==> src/rtl/rca_shift_add_mult_pkg.sv <==
// Shared definitions for the shift-and-add multiplier.
// Contents: FSM state type, adder width, and the iteration-counter width helper.
package rca_shift_add_mult_pkg;

    typedef enum logic [1:0] {
        IDLE,
        RUN,
        DONE
    } state_t;

    localparam int ADDER_W = 64;

    // Counter must hold 0..WIDTH-1 with one spare bit.
    function automatic int cnt_w(input int w);
        return $clog2(w) + 1;
    endfunction

endpackage

==> src/rtl/rca_shift_add_mult_if.sv <==
// Request/result bundle for the shift-and-add multiplier.
// master: drives start/a/b, observes busy/done/product/ovf.
// slave : the multiplier side.
interface rca_shift_add_mult_if #(
    parameter int WIDTH = 32
);
    logic               start;
    logic [WIDTH-1:0]   a;
    logic [WIDTH-1:0]   b;
    logic               busy;
    logic               done;
    logic [2*WIDTH-1:0] product;
    logic               ovf;

    modport master (output start, a, b, input busy, done, product, ovf);
    modport slave  (input start, a, b, output busy, done, product, ovf);
endinterface

==> src/rtl/rca_shift_add_mult_rca.sv <==
// 64-bit ripple-carry adder.
// Ports: a, b (addends), c_in (carry in), s (sum), c_out (carry out).
module RCA_64_bit (
    input  logic [63:0] a,
    input  logic [63:0] b,
    input  logic        c_in,
    output logic [63:0] s,
    output logic        c_out
);
    always_comb begin
        logic carry;
        carry = c_in;
        s     = '0;
        for (int unsigned i = 0; i < 64; i++) begin
            s[i]  = a[i] ^ b[i] ^ carry;
            carry = (a[i] & b[i]) | (carry & (a[i] ^ b[i]));
        end
        c_out = carry;
    end
endmodule

==> src/rtl/rca_shift_add_mult.sv <==
// Sequential unsigned shift-and-add multiplier; one adder pass per cycle.
// Ports: clk, rst_n (async active-low), bus (slave modport):
//   start/a/b in, busy (RUN), done (1-cycle pulse), product (held), ovf (sticky).
module rca_shift_add_mult
    import rca_shift_add_mult_pkg::*;
#(
    parameter int WIDTH = 32
) (
    input  logic                 clk,
    input  logic                 rst_n,
    rca_shift_add_mult_if.slave  bus
);
    localparam int CW = cnt_w(WIDTH);

    state_t               state_q, state_d;
    logic [ADDER_W-1:0]   mcand_q, mcand_d;
    logic [ADDER_W-1:0]   acc_q, acc_d;
    logic [WIDTH-1:0]     mplier_q, mplier_d;
    logic [CW-1:0]        count_q, count_d;
    logic [2*WIDTH-1:0]   product_q, product_d;
    logic                 ovf_q, ovf_d;

    logic [ADDER_W-1:0]   add_b;
    logic [ADDER_W-1:0]   sum;
    logic                 c_out;

    assign add_b = mplier_q[0] ? mcand_q : '0;

    RCA_64_bit u_adder (
        .a     (acc_q),
        .b     (add_b),
        .c_in  (1'b0),
        .s     (sum),
        .c_out (c_out)
    );

    always_ff @(posedge clk or negedge rst_n) begin
        if (!rst_n) begin
            state_q   <= IDLE;
            mcand_q   <= '0;
            acc_q     <= '0;
            mplier_q  <= '0;
            count_q   <= '0;
            product_q <= '0;
            ovf_q     <= 1'b0;
        end else begin
            state_q   <= state_d;
            mcand_q   <= mcand_d;
            acc_q     <= acc_d;
            mplier_q  <= mplier_d;
            count_q   <= count_d;
            product_q <= product_d;
            ovf_q     <= ovf_d;
        end
    end

    always_comb begin
        state_d   = state_q;
        mcand_d   = mcand_q;
        acc_d     = acc_q;
        mplier_d  = mplier_q;
        count_d   = count_q;
        product_d = product_q;
        ovf_d     = ovf_q;
        unique case (state_q)
            IDLE: begin
                if (bus.start) begin
                    mcand_d  = {{(ADDER_W-WIDTH){1'b0}}, bus.a};
                    mplier_d = bus.b;
                    acc_d    = '0;
                    count_d  = '0;
                    ovf_d    = 1'b0;
                    state_d  = RUN;
                end
            end
            RUN: begin
                acc_d    = sum;
                mcand_d  = mcand_q << 1;
                mplier_d = mplier_q >> 1;
                count_d  = count_q + 1'b1;
                if (c_out) ovf_d = 1'b1;
                // Product is taken from the final sum so it is already
                // registered when done rises.
                if (count_q == CW'(WIDTH-1)) begin
                    product_d = sum[2*WIDTH-1:0];
                    state_d   = DONE;
                end
            end
            DONE: state_d = IDLE;
            default: state_d = IDLE;
        endcase
    end

    assign bus.busy    = (state_q == RUN);
    assign bus.done    = (state_q == DONE);
    assign bus.product = product_q;
    assign bus.ovf     = ovf_q;

endmodule

==> src/flat_wrapper.sv <==
// flat-port wrapper written by rule: the top's interface ports become plain ports
module rca_shift_add_mult_flat import rca_shift_add_mult_pkg::*;
#(
    parameter int WIDTH = 32
)
  (clk, rst_n, bus_start, bus_a, bus_b, bus_busy, bus_done, bus_product, bus_ovf);
  rca_shift_add_mult_if #(.WIDTH(WIDTH)) bus_i ();
  input  logic clk;
  input  logic rst_n;
  input wire logic [$bits(bus_i.start)-1:0] bus_start;
  input wire logic [$bits(bus_i.a)-1:0] bus_a;
  input wire logic [$bits(bus_i.b)-1:0] bus_b;
  output wire logic [$bits(bus_i.busy)-1:0] bus_busy;
  output wire logic [$bits(bus_i.done)-1:0] bus_done;
  output wire logic [$bits(bus_i.product)-1:0] bus_product;
  output wire logic [$bits(bus_i.ovf)-1:0] bus_ovf;
  assign bus_i.start = bus_start;
  assign bus_i.a = bus_a;
  assign bus_i.b = bus_b;
  assign bus_busy = bus_i.busy;
  assign bus_done = bus_i.done;
  assign bus_product = bus_i.product;
  assign bus_ovf = bus_i.ovf;
  rca_shift_add_mult #(.WIDTH(WIDTH)) u_core (.clk(clk), .rst_n(rst_n), .bus(bus_i));
endmodule
==> config.mk <==
export PLATFORM = asap7
export DESIGN_NAME = rca_shift_add_mult_flat
export DESIGN_NICKNAME = d
export VERILOG_FILES = /design/src/rtl/rca_shift_add_mult_pkg.sv /design/src/rtl/rca_shift_add_mult_if.sv /design/src/rtl/rca_shift_add_mult_rca.sv /design/src/rtl/rca_shift_add_mult.sv /design/src/flat_wrapper.sv
export SDC_FILE = /design/constraint.sdc
export NUM_CORES = 1
export LEC_CHECK = 0
export ABC_AREA = 1
export BUFFER_PORTS_ARGS = -buffer_cell BUFx2_ASAP7_75t_R
export CAP_MARGIN = 20
export CORE_MARGIN = 0.75
export CORE_UTILIZATION = 45
export CORNER = TC
export CTS_BUF_LIST = BUFx8_ASAP7_75t_R BUFx16f_ASAP7_75t_R
export CTS_CLUSTER_DIAMETER = 8
export DETAILED_ROUTE_END_ITERATION = 10
export PLACE_DENSITY = 0.71
export SYNTH_ARGS = -nofsm -noshare
export SYNTH_HDL_FRONTEND = slang
export SYNTH_HIERARCHICAL = 1
export SYNTH_MINIMUM_KEEP_SIZE = 0
export SYNTH_SLANG_ARGS = --single-unit
==> constraint.sdc <==
# times in ps, capacitances in fF
create_clock -name clk -period 3490 [get_ports clk]
set_input_delay 698 -clock clk [delete_from_list [all_inputs] [get_ports clk]]
set_output_delay 698 -clock clk [all_outputs]
set_load 0.5 [all_outputs]
==> results of run 1 <==
-- flip-flops by register name, summed over array words and instances, names as in the netlist --
name / cells
u_core/acc_q: 64
u_core/bus.product: 64
u_core/mcand_q: 64
u_core/mplier_q: 32
u_core/count_q: 6
u_core/state_q: 2
u_core/bus.ovf: 1
-- worst paths after layout --
| path | from | cells past startpoint | slack, ps | end |
|---|---|---|---|---|
| worst max-delay path | u_core/mplier_q[0]$_DFFE_PN0P_ | 130 | 532 | u_core/bus.product[63]$_DFFE_PN0P_ |
| min in group asynchronous | rst_n | 1 | 617 | u_core/acc_q[30]$_DFFE_PN0P_ |
| worst min register to register | u_core/count_q[5]$_DFFE_PN0P_ | 1 | 57 | u_core/count_q[5]$_DFFE_PN0P_ |
| max in group asynchronous | rst_n | 2 | 2696 | u_core/mcand_q[53]$_DFFE_PN0P_ |
| worst min-delay path | u_core/count_q[5]$_DFFE_PN0P_ | 1 | 57 | u_core/count_q[5]$_DFFE_PN0P_ |
| worst max register to register | u_core/mplier_q[0]$_DFFE_PN0P_ | 130 | 532 | u_core/bus.product[63]$_DFFE_PN0P_ |
-- layout by cell type (no fill, tap or decap) --
cell,count
DFFASRHQNx1,233
TIEHIx1,233
INVx1,150
BUFx2,132
INVx3,131
NOR2x1,131
OAI21x1,130
NAND2x1,129
NAND3x1,66
FAx1,64
AO22x1,59
AO21x2,48
BUFx8,34
OAI22x1,30
AO21x1,17
AO22x2,9
BUFx3,8
INVx2,7
AOI21x1,3
INVx6,2
BUFx6f,2
NAND2x2,2
AND2x2,2
NOR2x2,2
OR3x1,2
BUFx10,2
INVx5,1
AND3x1,1
OA21x2,1
BUFx24,1
TIELOx1,1
-- metal layers --
metal  wire, um  up-vias  track usage [%]
M1            -     4273                -
M2         1200     6476             18.5
M3         1620      456             16.4
M4          212      120             1.72
M5           88        0             1.71
M6            0        0                0
M7            0        -                0
-- power groups by stage --
stage               registers, mW  logic (mW)  clock network [mW]
floorplan                   0.143       0.161                   0
global placement            0.145       0.176                   0
detailed placement          0.146       0.178                   0
CTS                         0.144       0.179              0.0645
global route                0.146       0.189              0.0672
finish                      0.144       0.178              0.0633
-- cell families (layout without fill, tap and decap cells) --
group                    Yosys count  count (layout)  share of synthesized area, %
AO/OA/AOI/OAI                    297             297                          18.1
adder cells (fa/ha/maj)           64              64                          6.67
buffers and inverters            355             470                          12.6
flip-flops                       233             233                          45.1
other                              2             234                        0.0447
AND/OR/NAND/NOR                  335             335                          17.5
-- cells in the mapped netlist (all sizes together) --
| cell type | instances |
|---|---|
| INV | 271 |
| DFFASRHQN | 233 |
| NOR2 | 133 |
| NAND2 | 131 |
| OAI21 | 130 |
| BUF | 84 |
| AO22 | 68 |
| NAND3 | 66 |
| AO21 | 65 |
| FA | 64 |
| OAI22 | 30 |
| AOI21 | 3 |
| AND2 | 2 |
| OR3 | 2 |
| AND3 | 1 |
| OA21 | 1 |
| TIEHI | 1 |
| TIELO | 1 |
-- cell type report --
type | instances | share of cell area (%)
clock buffers | 34 | 2.70
clock inverters | 20 | 0.510
inverters | 271 | 7.15
multi-input cells | 696 | 37.6
flip-flops and latches | 233 | 40.1
well taps | 154 | 2.04
tie cells | 234 | 4.65
repair buffers | 145 | 5.21
-- metrics by stage --
stage | setup slack (ps) | hold WS, ps | instances
after floorplan | 637 | 54.9 | 1518
after global placement | 527 | 56.8 | 1732
after detailed placement | 512 | 58.1 | 1732
after CTS | 506 | 57.8 | 1786
after global routing | 375 | 58.3 | 1787
final | 532 | 57.4 | 1787
==> flow_metrics.tcl, run 1 <==
set metrics [dict create \
    status "finished, final reports clean" \
    num_antenna_cells 0 \
    avgSynthCellArea_um2 0.152 \
    drtIter0Drc 266 \
    grt_pass1_wl_mm 5.38 \
    place_area_um2 213 \
    finalSetupViolations 0 \
    dp_hpwl_mm 2.14 \
    synth_seq_cells 233 \
    cts_inserted_buffers 29 \
    cts_resized 0 \
    cp.required_ps 3555 \
    cpLargestDelayFamily "adder cells" \
    clkPwrFrac_pct 16.4 \
    irDropWorstVdd_mv 0.547 \
    final_area_um2 220 \
    slew_headroom_pct 6.31 \
    cts.sinks 233 \
    hp-class "flip-flop to flip-flop" \
    path_buf_inv 64 \
    grt_remaining_overflow 0 \
    dieWidth_um 22.4 \
    multi_input_area_um2 82.8 \
    max_freq_mhz 338 \
    io_pins 134 \
    grtUsageTotal_pct 7.84 \
    area_delta_synth_final_pct 12.4 \
    switchingPower_mw 0.159 \
    switching_share_pct 41.2 \
    cts_hold_buf 0 \
    critPathMaxFanout 64 \
    h-tree-depth 1 \
    start_util_pct 45.2 \
    cts-root-buf "BUFx8" \
    yosysSeqAreaShare_pct 45.1 \
    yosysTopAreaCell "DFFASRHQNx1" \
    drv_slew 0 \
    maxCapViolations 0 \
    start_kind "flip-flop" \
    p_int_mw 0.226 \
    cp.arrival_ps 3024 \
    seqPwrFrac_pct 37.3 \
    cts.path.max_buffers 3 \
    nFillCells 2223 \
    crit_path_top_delay_cell "DFFASRHQNx1" \
    grt_setup_unrepaired "no" \
    synth_area_leaders "DFFASRHQNx1 (45%), OAI21x1 (7.7%), FAx1 (6.7%), NOR2x1 (5.9%), NAND2x1 (5.8%)" \
    drive_gt1_share_pct 23.5 \
    gp_congestion 0.532 \
    criticalPathCategory "flip-flop to flip-flop" \
    yosysWarnings 34 \
    via_count 11300 \
    p_per_area_nw_per_um2 1750 \
    rows 77 \
    first_global_vias 11300 \
    grt_max_degree 159 \
    period_minus_slack_ps 2958 \
    insertion_delay_ps 85 \
    finalSetupTns_ps 0 \
    nNetsFinal 1741 \
    total_power_mw 0.385 \
    wire_per_inst_um 1.74 \
    netlist-cell-type-count 30 \
    coreArea_um2 433 \
    post-route-util_pct 50.8 \
    final_hold_viol_count 0 \
    min_period_over_period_pct 84.8 \
    syn_inst 1286 \
    p_comb_share_pct 46.2 \
    critPathMaxStageDelay_ps 64 \
    seq_area_um2 88.3 \
    die_h_um 22.4 \
    drcViolationCount 0 \
    numPortBuffers 133 \
    fin_skew_ps 6.06 \
    yosysTopAreaCellShare_pct 45.1 \
    syn_area_um2 196 \
    clk_pin_slew_ps 15 \
    power.leakage_nw 149 \
    worst_setup_path_end_kind "flip-flop" \
    viasPerCell 6.34 \
    worstMarginPinSlew_ps 300 \
    first_pass_iters 3 \
    die_area_um2 500 \
    cts_tree "done" \
    drt-total-wl_mm 3.12 \
    antenna_left 0 \
    postCtsSetupBuffers 0 \
]
Note: power is estimated with default switching activity, not from simulation.
==> run 2: changes to the inputs <==
Settings changed: ABC_AREA 1 to 0.
Clock period 3490 ps to 2830 ps, I/O delays scaled along.
==> flow_metrics.tcl, run 2 <==
set metrics [dict create \
    dp_hpwl_mm 2.06 \
    gp_congestion 0.533 \
    worstMarginPinSlew_ps 348 \
    cts_inserted_buffers 29 \
    nNetsFinal 1679 \
    period_minus_slack_ps 2898 \
    max_freq_mhz 345 \
    drt-total-wl_mm 3.25 \
    final_hold_viol_count 0 \
    grtUsagem3_pct 17.4 \
    reg2regPathDepth 130 \
    area_delta_synth_final_pct 14.6 \
    async_reset_ff_share_pct 100 \
    antenna_left 0 \
    netlist-cell-type-count 27 \
    numPortBuffers 133 \
    die_h_um 21.5 \
    via_count 11800 \
    grtUsageTotal_pct 8.68 \
    yosysTopAreaCell "DFFASRHQNx1" \
    cp.arrival_ps 2960 \
    cts_hold_buf 0 \
    avgSynthCellArea_um2 0.147 \
    p_per_area_nw_per_um2 2830 \
    finalSetupViolations 5 \
    fin_ws_ps -68.4 \
    synth.most_common_cell "DFFASRHQNx1" \
    maxCapViolations 0 \
    violations "slew limit, setup timing" \
    yosysTopAreaCellShare_pct 49.3 \
    critPathMaxFanout 2 \
    die_area_um2 461 \
    coreArea_um2 393 \
    grt.busiest_layer "M2" \
    fin_skew_ps 6.86 \
    first_pass_iters 4 \
    power.leakage_nw 125 \
    yosysWarnings 34 \
    drtIter0Drc 268 \
    cts.path.max_buffers 3 \
    dieWidth_um 21.5 \
    insertion_delay_ps 85 \
    irDropWorstVdd_mv 0.709 \
    slew_headroom_pct -8.60 \
    layout_common_cells "DFFASRHQNx1 (233), TIEHIx1 (233), INVx1 (213), BUFx2 (132), INVx3 (128)" \
    final_area_um2 206 \
    worst_setup_path_end_kind "flip-flop" \
    cts_tree "done" \
    hold_depth 1 \
    h-tree-depth 1 \
    synth_common_cells "DFFASRHQNx1 (233), INVx1 (204), INVx3 (128)" \
    instances_no_fill 1711 \
    drv_slew 58 \
    num_antenna_cells 0 \
    route.m3.wl_mm 1.58 \
    start_kind "flip-flop" \
    first_global_vias 11200 \
    cts_resized 0 \
    grt_setup_unrepaired "yes" \
    grt_pass1_wl_mm 5.43 \
    route.m4.wl_um 302 \
    viasPerCell 6.88 \
    criticalPathCategory "flip-flop to flip-flop" \
    synth_seq_cells 233 \
    synthFlopType "DFFASRHQNx1" \
    critPathMaxStageDelay_ps 62 \
    wl_m2_mm 1.27 \
    place_area_um2 198 \
    drive_gt1_share_pct 28.8 \
    crit_path_top_delay_cell "DFFASRHQNx1" \
    io_pins 134 \
    grt_max_degree 130 \
    wire_per_inst_um 1.90 \
    synth_area_leaders "DFFASRHQNx1 (49%), FAx1 (7.3%), INVx3 (5.2%), INVx1 (5.0%), AO32x1 (4.2%)" \
    grt_use_m2_pct 21.6 \
    yosysSeqAreaShare_pct 49.3 \
    placed_cells 1662 \
    rows 73 \
    grtUsagem4_pct 1.82 \
    status "finished, violations left" \
    syn_inst 1221 \
    syn_area_um2 179 \
    min_period_over_period_pct 102 \
    grt_remaining_overflow 0 \
    clk_pin_slew_ps 15 \
    cp.required_ps 2891 \
    cts-root-buf "BUFx8" \
    drcViolationCount 0 \
    hp-class "flip-flop to flip-flop" \
    start_util_pct 45.7 \
    cts.sinks 233 \
]
==> run 2: timing repair <==
item / in CTS / in global routing
pin swaps: 1 / 0
endpoints found under the setup margin: 7 / 11
setup buffers: 0 / 0
==> run 2: report_power, final <==
| group | switching (mW) | internal, mW | total [mW] | leakage [nW] |
|---|---|---|---|---|
| sequential | 0.0340 | 0.162 | 0.196 | 39.3 |
| combinational | 0.160 | 0.147 | 0.308 | 76.5 |
| clock | 0.0340 | 0.0446 | 0.0786 | 9.11 |
| total | 0.228 | 0.354 | 0.582 | 125 |
==> run 2: per-stage QoR <==
step	hold WS (ps)	total power, mW	util, %	TNS [ps]	setup WS (ps)
after CTS	57.8	0.585	52.3	-353	-95.1
after global placement	57.2	0.502	50.5	-198	-67.8
after detailed placement	57.7	0.506	50.5	-283	-86.7
after floorplan	55.8	0.469	-	-6.95	-6.03
after global routing	58.4	0.607	52.3	-1339	-209
final	57.2	0.582	52.3	-207	-68.4
==> run 2: cell families (layout without fill, tap and decap cells) <==
family | count (synthesis) | in the layout | share of synthesized area, %
buffers and inverters | 417 | 529 | 13.9
AOI/OAI and AO/OA | 299 | 299 | 19.4
DFF | 233 | 233 | 49.3
and+or+nand+nor | 206 | 206 | 10.1
adders and majority gates | 64 | 64 | 7.29
other | 2 | 234 | 0.0488
==> run 2: area by class of cell <==
class | count | area, um2
Inverter | 333 | 18.3
Fill cell | 2050 | 187
Clock buffer | 37 | 6.47
Tie cell | 234 | 10.2
Timing Repair Buffer | 148 | 11.4
Clock inverter | 11 | 0.481
Tap cell | 146 | 4.26
Sequential cell | 233 | 88.3
Multi-Input combinational cell | 569 | 66.0
==> run 2: path summary, 6_finish.rpt <==
path | from | endpoint | slack [ps]
min | u_core/mplier_q[29]$_DFFE_PN0P_ | u_core/mplier_q[29]$_DFFE_PN0P_ | 57
min in group asynchronous | rst_n | u_core/bus.product[54]$_DFFE_PN0P_ | 482
max in group asynchronous | rst_n | u_core/acc_q[36]$_DFFE_PN0P_ | 2159
max | u_core/mplier_q[0]$_DFFE_PN0P_ | u_core/acc_q[63]$_DFFE_PN0P_ | -68
min reg2reg | u_core/mplier_q[29]$_DFFE_PN0P_ | u_core/mplier_q[29]$_DFFE_PN0P_ | 57
max reg2reg | u_core/mplier_q[0]$_DFFE_PN0P_ | u_core/acc_q[63]$_DFFE_PN0P_ | -68
==> run 2: critical path: cells and delay by family, from the launching register on <==
kind                       cells  cell delay, ps
buffers and inverters         64             791
and+or+nand+nor                1              20
DFF                            1              62
adders and majority gates     64            1966
AOI/OAI and AO/OA              1              25
==> run 2: routing by layer <==
layer | up-vias | share of wire (%)
M7 | - | 0
M6 | 0 | 0
M5 | 0 | 3.0
M4 | 123 | 9.3
M3 | 685 | 49
M2 | 6806 | 39
M1 | 4160 | -
==> run 3: changes to the inputs <==
Settings changed: CORE_MARGIN 0.75 to 1, SYNTH_HIERARCHICAL 1 to default, SYNTH_MINIMUM_KEEP_SIZE 0 to default.
==> flow_metrics.tcl, run 3 <==
set metrics [dict create \
    avgSynthCellArea_um2 0.153 \
    placed_cells 1607 \
    syn_area_um2 176 \
    drtIter0Drc 229 \
    nNetsFinal 1627 \
    first_pass_iters 4 \
    instances_no_fill 1664 \
    viasPerCell 6.72 \
    dp_hpwl_mm 2.14 \
    criticalPathCategory "flip-flop to flip-flop" \
    maxCapViolations 0 \
    cts_inserted_buffers 28 \
    drcViolationCount 0 \
    via_count 11200 \
    seq_area_um2 88.3 \
    fin_skew_ps 5.76 \
    critPathMaxStageDelay_ps 72 \
    synth_area_leaders "DFFASRHQNx1 (50%), OAI22x1 (7.8%), FAx1 (7.2%), INVx1 (6.5%), AOI22x1 (4.6%)" \
    die_h_um 21.8 \
    cts_hold_buf 0 \
    clkPwrFrac_pct 13.3 \
    grt_setup_unrepaired "yes" \
    hp-class "flip-flop to flip-flop" \
    min_period_over_period_pct 97.6 \
    h-tree-depth 1 \
    crit_path_top_delay_cell "DFFASRHQNx1" \
    min_to "u_core.mplier_q[6]$_DFFE_PN0P_" \
    cts.sinks 233 \
    violations "slew limit" \
    start_kind "flip-flop" \
    num_antenna_cells 0 \
    grt_max_degree 133 \
    r2r_setup_slack_ps 68 \
    area_delta_synth_final_pct 16.6 \
    syn_inst 1151 \
    switching_share_pct 41.1 \
    clk_pin_slew_ps 16 \
    layout_common_cells "INVx1 (269), DFFASRHQNx1 (233), TIEHIx1 (233), BUFx2 (132), OAI22x1 (94)" \
    post-route-util_pct 53.5 \
    irDropWorstVdd_mv 0.770 \
    drv_slew 20 \
    insertion_delay_ps 84 \
    netlist-cell-type-count 29 \
    rows 72 \
    async_reset_ff_share_pct 100 \
    timing.rr.end "u_core.bus.product[63]$_DFFE_PN0P_" \
    p_per_area_nw_per_um2 2990 \
    drive_gt1_share_pct 19.3 \
    cp.required_ps 2893 \
    gp_congestion 0.542 \
    p_comb_share_pct 51.8 \
    cts-root-buf "BUFx8" \
    rr_startpoint "u_core.mplier_q[0]$_DFFE_PN0P_" \
    coreArea_um2 383 \
    seqPwrFrac_pct 34.9 \
    hold_depth 1 \
    grt_pass1_wl_mm 5.28 \
    synthFlopType "DFFASRHQNx1" \
    final_hold_viol_count 0 \
    start_util_pct 45.8 \
    synth_seq_cells 233 \
    nFillCells 2047 \
    p_int_mw 0.360 \
    yosysTopAreaCellShare_pct 50.3 \
    yosysSeqAreaShare_pct 50.3 \
    worst_setup_path_end_kind "flip-flop" \
    die_area_um2 473 \
    reg2regPathDepth 128 \
    max_freq_mhz 362 \
    grt_remaining_overflow 0 \
    cp_common_cell "FAx1" \
    worstMarginPinSlew_ps 327 \
    pre_cts_slack_ps -123 \
    switchingPower_mw 0.252 \
    hp-start "u_core.mplier_q[6]$_DFFE_PN0P_" \
    dieWidth_um 21.8 \
    io_pins 134 \
    status "finished, violations left" \
    yosysTopAreaCell "DFFASRHQNx1" \
    wire_per_inst_um 1.93 \
    cts.path.max_buffers 3 \
    grtUsageTotal_pct 8.26 \
    slew_headroom_pct -2.04 \
    finalSetupViolations 0 \
    multi_input_area_um2 69.6 \
    numPortBuffers 133 \
    mostFrequentLayoutCell "INVx1" \
    yosysWarnings 1 \
    cp.arrival_ps 2825 \
    synth_common_cells "INVx1 (259), DFFASRHQNx1 (233), OAI22x1 (94)" \
    synth.most_common_cell "INVx1" \
    cts_tree "done" \
    period_minus_slack_ps 2762 \
    fin_ws_ps 68.1 \
    first_global_vias 10300 \
    antenna_left 0 \
    power.leakage_nw 124 \
    drt-total-wl_mm 3.22 \
    critPathMaxFanout 4 \
]
[run 3: cell type report]
class                           count  share of cell area, %
Clock buffer                       38                   3.25
Clock inverter                     14                  0.349
Inverter                          260                   5.57
Multi-Input combinational cell    578                   34.0
Sequential cell                   233                   43.1
Tap cell                          144                   2.05
Tie cell                          233                   4.98
Timing Repair Buffer              164                   6.73
[run 3: routing by layer]
layer	global-route usage (%)	up-vias	wire, um
M3	15.7	554	1550
M4	2.00	117	276
M1	-	4014	-
M7	0	-	0
M6	0	0	0
M2	20.8	6503	1270
M5	2.34	0	120
[run 3: worst max path at each step]
stage | start | to | slack, ps | cells past startpoint
2_1_floorplan | u_core.mplier_q[0]$_DFFE_PN0P_ | u_core.bus.product[63]$_DFFE_PN0P_ | 0.09 | 129
3_3_place_gp | u_core.mplier_q[0]$_DFFE_PN0P_ | u_core.bus.product[63]$_DFFE_PN0P_ | -111 | 128
3_5_place_dp | u_core.mplier_q[0]$_DFFE_PN0P_ | u_core.bus.product[63]$_DFFE_PN0P_ | -123 | 128
4_1_cts | u_core.mplier_q[0]$_DFFE_PN0P_ | u_core.bus.product[63]$_DFFE_PN0P_ | 4 | 128
5_1_grt | u_core.mplier_q[0]$_DFFE_PN0P_ | u_core.bus.product[63]$_DFFE_PN0P_ | -108 | 128
6_report | u_core.mplier_q[0]$_DFFE_PN0P_ | u_core.bus.product[63]$_DFFE_PN0P_ | 68 | 128
[run 3: critical path: cells and delay by family, from the launching register on]
kind | cells | cell delay (ps)
AO/OA/AOI/OAI | 1 | 18
AND/OR/NAND/NOR | 2 | 42
XOR/XNOR | 2 | 67
flip-flops | 1 | 72
adder cells (fa/ha/maj) | 62 | 1443
buffers and inverters | 61 | 1092
[run 3: cell families after synthesis]
kind of cell / count (synthesis) / share of synthesized area, %
simple gates: 205 / 10.3
flops: 233 / 50.3
fa+ha+maj: 63 / 7.28
compound gates: 307 / 21.7
xor+xnor: 3 / 0.274
buf+inv: 339 / 10.2
other cells: 1 / 0.0249
[run 3: power groups by stage]
stage                     Clock [mW]  Combinational [mW]  Sequential [mW]
after floorplan                    0               0.273            0.210
after global placement             0               0.311            0.215
after detailed placement           0               0.315            0.216
after CTS                     0.0826               0.315            0.214
after global routing          0.0861               0.336            0.217
final                         0.0814               0.317            0.214
[run 3: per-stage QoR]
stage	power (mW)	setup TNS (ps)	hold WS (ps)	area, um2
floorplan	0.483	0	54.5	186
global placement	0.526	-607	56.6	196
detailed placement	0.530	-759	56.8	196
CTS	0.611	0	56.5	204
global route	0.639	-535	57.4	205
finish	0.612	0	56.8	205
[run 3: what timing repair did]
action / in CTS / in global routing
setup buffers: 0 / 3
gates resized for setup: 0 / 2
pin swaps: 35 / 22
endpoints found under the setup margin: 9 / 9
cloned: 0 / 0
